[src/rtl/sram_mem_controller.sv]
// Sequences 32-bit MEM-stage loads/stores onto a 16-bit asynchronous SRAM
// as two half-word transfers (low half, then high half), freezing the pipeline via ready.
module sram_mem_controller #(
    parameter int unsigned BIT_NUMBER      = 32,
    parameter int unsigned SRAM_ADDR_WIDTH = 18,
    parameter int unsigned PHASE_CYCLES    = 2,
    parameter int unsigned MEM_BASE        = 1024
) (
    input  logic                       clk,
    input  logic                       rst,
    input  logic                       rd_en,
    input  logic                       wr_en,
    input  logic [BIT_NUMBER-1:0]      address,
    input  logic [BIT_NUMBER-1:0]      write_data,
    output logic [BIT_NUMBER-1:0]      read_data,
    output logic                       ready,
    output logic [SRAM_ADDR_WIDTH-1:0] sram_addr,
    output logic [15:0]                sram_dq_out,
    output logic                       sram_dq_oe,
    input  logic [15:0]                sram_dq_in,
    output logic                       sram_we_n
);

    localparam int unsigned CNT_W   = (PHASE_CYCLES > 1) ? $clog2(PHASE_CYCLES) : 1;
    localparam int unsigned WADDR_W = SRAM_ADDR_WIDTH - 1;
    localparam int unsigned HALF_W  = 16;

    typedef enum logic [1:0] {
        IDLE = 2'd0,
        LOW  = 2'd1,
        HIGH = 2'd2,
        DONE = 2'd3
    } state_t;

    state_t             state;
    state_t             state_nxt;
    logic [CNT_W-1:0]   cnt;
    logic               op_wr;
    logic               req;
    logic               phase_last;
    logic [WADDR_W-1:0] waddr;

    assign req        = rd_en | wr_en;
    assign phase_last = (cnt == CNT_W'(PHASE_CYCLES - 1));
    // Below-base addresses simply wrap; the result is truncated to the SRAM word space.
    assign waddr      = WADDR_W'((address - BIT_NUMBER'(MEM_BASE)) >> 2);

    // State register
    always_ff @(posedge clk) begin
        if (!rst) begin
            state <= IDLE;
        end else begin
            state <= state_nxt;
        end
    end

    // Next-state logic
    always_comb begin
        state_nxt = state;
        case (state)
            IDLE:    if (req)        state_nxt = LOW;
            LOW:     if (phase_last) state_nxt = HIGH;
            HIGH:    if (phase_last) state_nxt = DONE;
            DONE:                    state_nxt = IDLE;
            default:                 state_nxt = IDLE;
        endcase
    end

    // Phase counter, latched operation and read capture
    always_ff @(posedge clk) begin
        if (!rst) begin
            cnt       <= '0;
            op_wr     <= 1'b0;
            read_data <= '0;
        end else begin
            case (state)
                IDLE: begin
                    cnt <= '0;
                    if (req) begin
                        op_wr <= wr_en;
                    end
                end
                LOW, HIGH: cnt <= phase_last ? '0 : cnt + CNT_W'(1);
                default:   cnt <= '0;
            endcase
            if (!op_wr && phase_last && (state == LOW)) begin
                read_data[HALF_W-1:0] <= sram_dq_in;
            end
            if (!op_wr && phase_last && (state == HIGH)) begin
                read_data[2*HALF_W-1:HALF_W] <= sram_dq_in;
            end
        end
    end

    // Output decode; the last cycle of each write phase releases we_n while data is still held
    always_comb begin
        ready       = 1'b0;
        sram_addr   = '0;
        sram_dq_out = '0;
        sram_dq_oe  = 1'b0;
        sram_we_n   = 1'b1;
        case (state)
            IDLE: ready = ~req;
            LOW: begin
                sram_addr = {waddr, 1'b0};
                if (op_wr) begin
                    sram_dq_oe  = 1'b1;
                    sram_we_n   = phase_last;
                    sram_dq_out = write_data[HALF_W-1:0];
                end
            end
            HIGH: begin
                sram_addr = {waddr, 1'b1};
                if (op_wr) begin
                    sram_dq_oe  = 1'b1;
                    sram_we_n   = phase_last;
                    sram_dq_out = write_data[2*HALF_W-1:HALF_W];
                end
            end
            DONE: ready = 1'b1;
            default: ready = 1'b0;
        endcase
    end

endmodule
[config.mk]
export PLATFORM = asap7
export DESIGN_NAME = sram_mem_controller
export DESIGN_NICKNAME = d
export VERILOG_FILES = /design/src/rtl/sram_mem_controller.sv
export SDC_FILE = /design/constraint.sdc
export NUM_CORES = 1
export LEC_CHECK = 0
export BUFFER_PORTS_ARGS = -buffer_cell BUFx2_ASAP7_75t_R
export CAP_MARGIN = 20
export CORE_ASPECT_RATIO = 0.8
export CORE_UTILIZATION = 41
export CORNER = TC
export DETAILED_ROUTE_END_ITERATION = 16
export PLACE_DENSITY = 0.76
export SYNTH_ARGS = -nofsm -noshare
export SYNTH_HDL_FRONTEND = slang
export SYNTH_SLANG_ARGS = --single-unit
[constraint.sdc]
# times in ps, capacitances in fF
create_clock -name clk -period 220 [get_ports clk]
set_input_delay 33 -clock clk [delete_from_list [all_inputs] [get_ports clk]]
set_output_delay 33 -clock clk [all_outputs]
set_load 1 [all_outputs]
---- Word level (Yosys, flattened, before mapping) ----
Cells that the tools add are included.
cells by class
  $add $sub $neg .......................... 2
  $mul .................................... 0
  divide/modulo/power cells ............... 0
  $lt $le $gt $ge ......................... 0
  eq/ne operators ......................... 6
  shifts and indexed selects .............. 0
  multiplexer cells ....................... 13
  bitwise logic cells ..................... 4
  reductions and logical operators ........ 9
operator list
  kind                                                 count
  case mux 18 bit (2 select lines)                     1
  two-way mux 16 bit                                   2
  case mux 16 bit (2 select lines)                     1
  subtractor 19 x 11 -> 19 bit, second input constant  1
  case mux 2 bit (4 select lines)                      1
  two-way mux 2 bit                                    3
  inequality test 2 bit, second input constant         3
  equality test 2 bit, second input constant           2
  two-way mux 1 bit                                    4
  logical AND 1 bit                                    3
  NOT 1 bit                                            3
  AND reduction 3 bit                                  1
  OR reduction 3 bit                                   1
  equality test 2 x 1 -> 1 bit, second input constant  1
  zero test 2 bit                                      1
  case mux 1 bit (2 select lines)                      1
  AND reduction 2 bit                                  1
  OR reduction 2 bit                                   1
  adder 1 bit, second input constant                   1
  zero test 1 bit                                      1
  OR 1 bit                                             1
word-level totals
  flip-flop bits (word level) ............. 36
  bits in latches ......................... 0
  memory bits (writable) .................. 0
  bits in read-only memories .............. 0
  input port bits ......................... 84
  output and inout port bits .............. 69
  logic and storage cells ................. 39
  memories kept ........................... 0

---- Logic depth before layout (Yosys ltp) ----
Gate-level depths: netlist of the first run.
  depth in word-level cells ............... 4
  mapped depth ............................ 6
  mapped depth without buffers ............ 3

---- Worst setup path before layout of the first run ----
OpenSTA, ideal clock, no wires.
  path type ............................... reg-to-output
  from .................................... register state[1]
  to ...................................... output port sram_addr[16]
  arrival time ............................ 188.4 ps
  required time ........................... 187.0 ps
  path slack .............................. -1.4 ps
  stages on the path, launching flop included .. 5
  path buffers ............................ 2
  cell sequence ........................... DFFHQNx1 > BUFx3 > XOR2x2 > BUFx2 > OA21x2
between the ends
  cells in the longest elaborated chain, start to end .. 2
  elaborated cells between the ends (all ways) .. 3
  those cells by class .................... eq/ne (2); mux (1)
RTL lines
  item                                                                        line  RTL
  start: declaration                                                          35    state_t state;
  start signal: assignment                                                    53    state <= state_nxt;
  equality test 2 bit / equality test 2 x 1 -> 1 bit (equally long branches)  102   case (state)
  case mux 18 bit (2 select lines) (*)                                        102
  end: declaration                                                            17    output logic [SRAM_ADDR_WIDTH-1:0] sram_addr,
Mark *: on every way between the ends. The rest lies on a longest branch, timed or not.

---- Final worst setup path of the first run ----
  from .................................... register state[0]
  to ...................................... output port sram_addr[17]
The elaborated chain is that of the path after synthesis.

==> results.py, run 1 <==
metrics = {
    "layout": {
        "drive_gt1_frac": 0.610,
        "stdcell_count": 469,
        "finish.net_count": 496,
        "fillers": 405,
        "syn_to_final_growth_pct": 44.8,
        "final_util": 0.615,
        "antenna_cells": 0,
        "multiInputGateArea_sq_um": 17.2,
        "seq_area_sq_um": 10.5,
        "stdcell_area_sq_um": 45.2,
    },
    "clock_tree": {
        "path_clk_slew_ps": 31,
        "htreeDepth": 2,
        "cts_num_sinks": 36,
        "cts_hold_buf": 0,
        "clk-insertion-delay-late_ps": 52,
        "root_buffer": "BUFx2",
        "cts-root-to-sink-buffers": 2,
        "cts_buffers": 5,
        "cts_tree": "built",
    },
    "floorplan": {
        "initial_core_util": 0.425,
        "fp-row-count": 28,
        "core_sq_um": 73.5,
        "die_h_um": 9.81,
        "die-area_sq_um": 115,
        "die_w_um": 11.8,
        "io_pins": 153,
    },
    "critical_path": {
        "arrival_ps": 246,
        "crit_fanout": 3,
        "cp-end-kind": "output port",
        "critPathLaunch": "state[0]",
        "cp-start-kind": "register",
        "reg2reg_from": "state[0]",
        "critPathKind": "reg -> out",
        "cp.required_ps": 187,
    },
    "place": {
        "gp_congestion": 0.564,
        "portBuffers": 137,
        "dp_cells": 453,
        "placed_area_sq_um": 42.8,
        "pre_cts_ws_ps": -32.0,
        "dp_hpwl_um": 658,
    },
    "timing": {
        "skew_ps": 5.59,
        "maxSlewViolCount": 0,
        "fin_setup_tns_ps": -1983,
        "fin_crit_ps": 279,
        "slew_headroom": 0.689,
        "timing.final.crit_share": 1.27,
        "holdWs_ps": 17.0,
        "rsz0062_at_grt": "yes",
        "hold_viol": 0,
        "setup_ws_ps": -58.9,
        "final-setup-viol-count": 64,
        "tightest_slew_ps": 99.6,
        "max_freq_mhz": 3590,
    },
    "pwr": {
        "powerDensity_mw_per_mm2": 10700,
        "p_total_uw": 483,
        "vdd_ir_drop_max_mv": 4.61,
        "p_leak_nw": 48.1,
    },
    "detailed_routing": {
        "ant_nets": 0,
        "first_iter_violations": 90,
        "drc": 0,
        "wl_m2_um": 295,
        "first_pass_iters": 4,
        "vias": 3178,
        "viasPerCell": 6.78,
        "wl_um": 868,
        "wl_per_cell_um": 1.85,
        "wl_m4_um": 151,
        "wl_m3_um": 359,
    },
    "hold_path": {
        "min_from": "wr_en",
        "min_path_type": "in -> reg",
    },
    "yosys": {
        "async_flop_share": 0,
        "syn_avg_cell_area_sq_um": 0.119,
        "ys_warn_count": 1,
        "synthTopCellsByArea": "DFFHQNx1 (34%), OA211x2 (12%), AND3x1 (9.8%)",
        "yosysSeqAreaShare": 0.336,
        "netlist_area_sq_um": 31.2,
        "ys_top_cells_by_count": "DFFHQNx1 (36), INVx1 (36), AND3x1 (35), OA211x2 (33), OA21x2 (22)",
        "synth_cell_types": 24,
        "syn-instance-count": 263,
        "synth_ff_type": "DFFHQNx1",
        "yosys.area.top_type": "DFFHQNx1",
        "syn_nets": 347,
        "synth-seq-cells": 36,
        "yosys.area.top_type_share": 0.336,
    },
    "grt": {
        "grt_max_degree": 37,
        "grt_use_total": 0.0888,
        "grt_remaining_overflow": 0,
        "grt_pass1_wl_um": 1350,
        "grt_pass1_vias": 2943,
    },
    "status": {
        "status": "finished with violations",
        "violations": "negative setup slack",
    },
    "flow_run": {
        "max_cap_viol_count": 0,
    },
}
-- flip-flops by register name (all words and copies together), names as in the netlist --
signal / cells
cnt: 1
op_wr: 1
read_data: 32
state: 2
-- cells in the final DEF, fill, tap and decap left out --
cell type  count
DFFHQNx1      36
XNOR2x2        3
NAND2x2        1
AO21x1         1
INVx5          1
AOI21x1        4
XOR2x2         1
INVx3          2
NOR2x1         3
BUFx6f        11
OA211x2       33
OA21x2        22
OR2x2          2
BUFx3         42
AND4x1         1
AND3x1        35
NAND2x1        3
OR3x1         21
OR5x1         17
BUFx2        117
AND2x2        12
BUFx10         1
INVx1         35
OR4x1          2
BUFx5          1
NOR2x2         2
OR2x6          1
OAI21x1        3
-- path summary, 6_finish.rpt --
path | end | slack, ps | cells after the start
worst max-delay path | sram_addr[17] | -59 | 5
worst min-delay path | op_wr | 17 | 3
worst max register to register | read_data[8] | -11 | 7
worst min register to register | read_data[13] | 75 | 2
-- power by group --
part	internal (mW)	total, mW	switching, mW
Combinational	0.0883	0.163	0.0745
Clock	0.0484	0.112	0.0636
Sequential	0.204	0.208	0.00416
Total	0.341	0.483	0.142
-- critical path, stage by stage, from the launching register on --
cell	delay, ps
DFFHQNx1	66
BUFx6f	25
XOR2x2	28
OA211x2	36
AO21x1	23
BUFx3	18
-- cell type report --
class | count | area share
Multi-Input combinational cell | 167 | 0.380
Clock buffer | 7 | 0.0142
Inverter | 37 | 0.0377
Sequential cell | 36 | 0.232
Tap cell | 56 | 0.0361
Clock inverter | 1 | 0.00161
Timing Repair Buffer | 165 | 0.298
-- cell families after synthesis --
group / after synthesis / share of synthesized area
and+or+nand+nor: 98 / 0.294
AOI/OAI and AO/OA: 63 / 0.224
xor gates and xnor gates: 4 / 0.0205
DFF: 36 / 0.336
buffers and inverters: 62 / 0.126
-- what timing repair did --
| item | in CTS | in global routing |
|---|---|---|
| setup endpoints to repair | 69 | 53 |
| gates cloned | 3 | 1 |
| gates resized for setup | 44 | 3 |
| setup buffers | 4 | 1 |
| pin swaps | 27 | 27 |
-- per-layer routing --
layer  share of wire  track usage  vias up
M6                 0            0        0
M2              0.34        0.184     1566
M5             0.070       0.0406        0
M4              0.17       0.0605       76
M7                 0            0        -
M1                 -            -     1235
M3              0.41        0.155      301
No activity file was read; power rests on OpenSTA's default activity.
==> run 2: changes to the inputs <==
--- a/config.mk
+++ b/config.mk
@@ -12,6 +12,7 @@
 export CORNER = TC
 export DETAILED_ROUTE_END_ITERATION = 16
 export PLACE_DENSITY = 0.76
+export SETUP_SLACK_MARGIN = 50.0
 export SYNTH_ARGS = -nofsm -noshare
 export SYNTH_HDL_FRONTEND = slang
 export SYNTH_SLANG_ARGS = --single-unit
==> results.py, run 2 (synthesis gave the netlist of run 1 again) <==
metrics = {
    "floorplan": {
        "die_w_um": 11.8,
        "fp-row-count": 28,
        "die_h_um": 9.81,
        "die-area_sq_um": 115,
        "initial_core_util": 0.425,
        "io_pins": 153,
        "core_sq_um": 73.5,
    },
    "clock_tree": {
        "cts_buffers": 5,
        "path_clk_slew_ps": 33,
        "cts-root-to-sink-buffers": 2,
        "cts_hold_buf": 0,
        "cts_num_sinks": 36,
        "cts_tree": "built",
        "htreeDepth": 2,
        "clk-insertion-delay-late_ps": 51,
        "root_buffer": "BUFx2",
    },
    "critical_path": {
        "crit_chain": "XOR2x2 > OA211x2 > AO21x1 > BUFx3",
        "reg2reg_to": "read_data[13]",
        "r2r_slack_ps": -41,
        "critPathLaunch": "state[1]",
        "crit_fanout": 6,
        "arrival_ps": 248,
        "cp.required_ps": 187,
        "crit_path_end": "sram_addr[17]",
        "slowest_stage": "DFFHQNx2",
        "reg2reg_from": "state[1]",
        "cp-end-kind": "output port",
        "cp-start-kind": "register",
        "critPathKind": "reg -> out",
        "r2r_cells": 8,
        "slowest_delay_ps": 81,
    },
    "status": {
        "violations": "negative setup slack",
        "status": "finished with violations",
    },
    "layout": {
        "regMostFlops": "read_data",
        "fillers": 401,
        "antenna_cells": 0,
        "largest_reg_flops": 32,
        "layout_commonest_cell": "BUFx3",
        "final_cell_mix": "BUFx3 (109), BUFx2 (83), AND3x1 (35), DFFHQNx1 (35), INVx1 (34)",
        "final_util": 0.692,
        "largestRegisters": "read_data x32, state x2",
        "stdcell_area_sq_um": 50.8,
        "drive_gt1_frac": 0.653,
        "finish.net_count": 538,
        "syn_to_final_growth_pct": 62.8,
    },
    "detailed_routing": {
        "wl_um": 960,
        "ant_nets": 0,
        "wl_m2_um": 321,
        "viasPerCell": 6.64,
        "drc": 0,
        "wl_per_cell_um": 1.88,
        "first_pass_iters": 4,
        "first_iter_violations": 58,
        "wl_m4_um": 155,
        "vias": 3392,
        "wl_m3_um": 420,
    },
    "timing": {
        "tightest_slew_ps": 106,
        "timing.final.crit_share": 1.28,
        "setup_ws_ps": -61.0,
        "skew_ps": 3.78,
        "maxSlewViolCount": 0,
        "fin_setup_tns_ps": -3058,
        "final-setup-viol-count": 70,
        "rsz0062_at_grt": "yes",
        "holdWs_ps": 16.4,
        "hold_viol": 0,
        "max_freq_mhz": 3560,
        "slew_headroom": 0.668,
        "fin_crit_ps": 281,
    },
    "grt": {
        "grt_pass1_wl_um": 1450,
        "grt_pass1_vias": 3133,
        "grt_max_degree": 37,
        "grt_remaining_overflow": 0,
        "grt_use_total": 0.0958,
    },
    "place": {
        "portBuffers": 137,
        "dp_hpwl_um": 673,
        "placed_area_sq_um": 43.4,
        "gp_congestion": 0.585,
    },
    "pwr": {
        "p_leak_nw": 62.0,
        "vdd_ir_drop_max_mv": 4.73,
        "powerDensity_mw_per_mm2": 10100,
    },
    "hold_path": {
        "min_path_type": "in -> reg",
    },
    "flow_run": {
        "max_cap_viol_count": 0,
    },
}
-- run 2: stage by stage --
step / setup WS (ps) / cells / power (mW)
3_3_place_gp: -13.3 / 457 / 0.367
4_1_cts: -60.4 / 494 / 0.503
2_1_floorplan: 0.731 / 263 / 0.315
6_report: -61.0 / 511 / 0.516
5_1_grt: -68.9 / 511 / 0.530
3_5_place_dp: -16.6 / 457 / 0.369
-- run 2: worst min path at each step --
stage                     slack [ps]  cells after the start           end  start
after CTS                         15                      3         op_wr  wr_en
after global routing              13                      3         op_wr  wr_en
after global placement            62                      1           cnt    cnt
final                             16                      3         op_wr  wr_en
after floorplan                   56                      1  read_data[4]    rst
after detailed placement          62                      1           cnt    cnt
-- run 2: area by class of cell --
type	instances	area (sq um)	share of cell area
clock buffers	7	0.642	0.0126
clock inverters	1	0.0729	0.00143
inverters	37	1.79	0.0353
multi-input cells	167	17.5	0.343
flip-flops and latches	36	10.5	0.207
well taps	56	1.63	0.0321
repair buffers	206	18.6	0.367
repair inverters	1	0.0875	0.00172
-- run 2: worst max-delay path: cells and delay by family, from the launching register on --
family / cells / cell delay (ps)
compound gates: 2 / 58
xor+xnor: 1 / 37
buf+inv: 1 / 18
flops: 1 / 81
-- run 2: routing by layer --
metal  global-route usage  share of wire
M4                 0.0654           0.16
M3                  0.174           0.44
M2                  0.193           0.33
M7                      0              0
M6                      0              0
M5                 0.0406          0.065
-- run 2: repair_timing --
item,in CTS,in global routing
pin swaps,24,32
resized for setup,87,10
setup buffers,26,14
endpoints found under the hold margin,0,0
setup endpoints to repair,105,105
gates cloned,3,3
-- run 2: where the power goes --
part | internal [mW] | total (mW) | switching [mW] | leakage (nW)
sequential | 0.204 | 0.209 | 0.00479 | 7.99
clock | 0.0485 | 0.114 | 0.0658 | 0.793
combinational | 0.109 | 0.192 | 0.0830 | 53.2
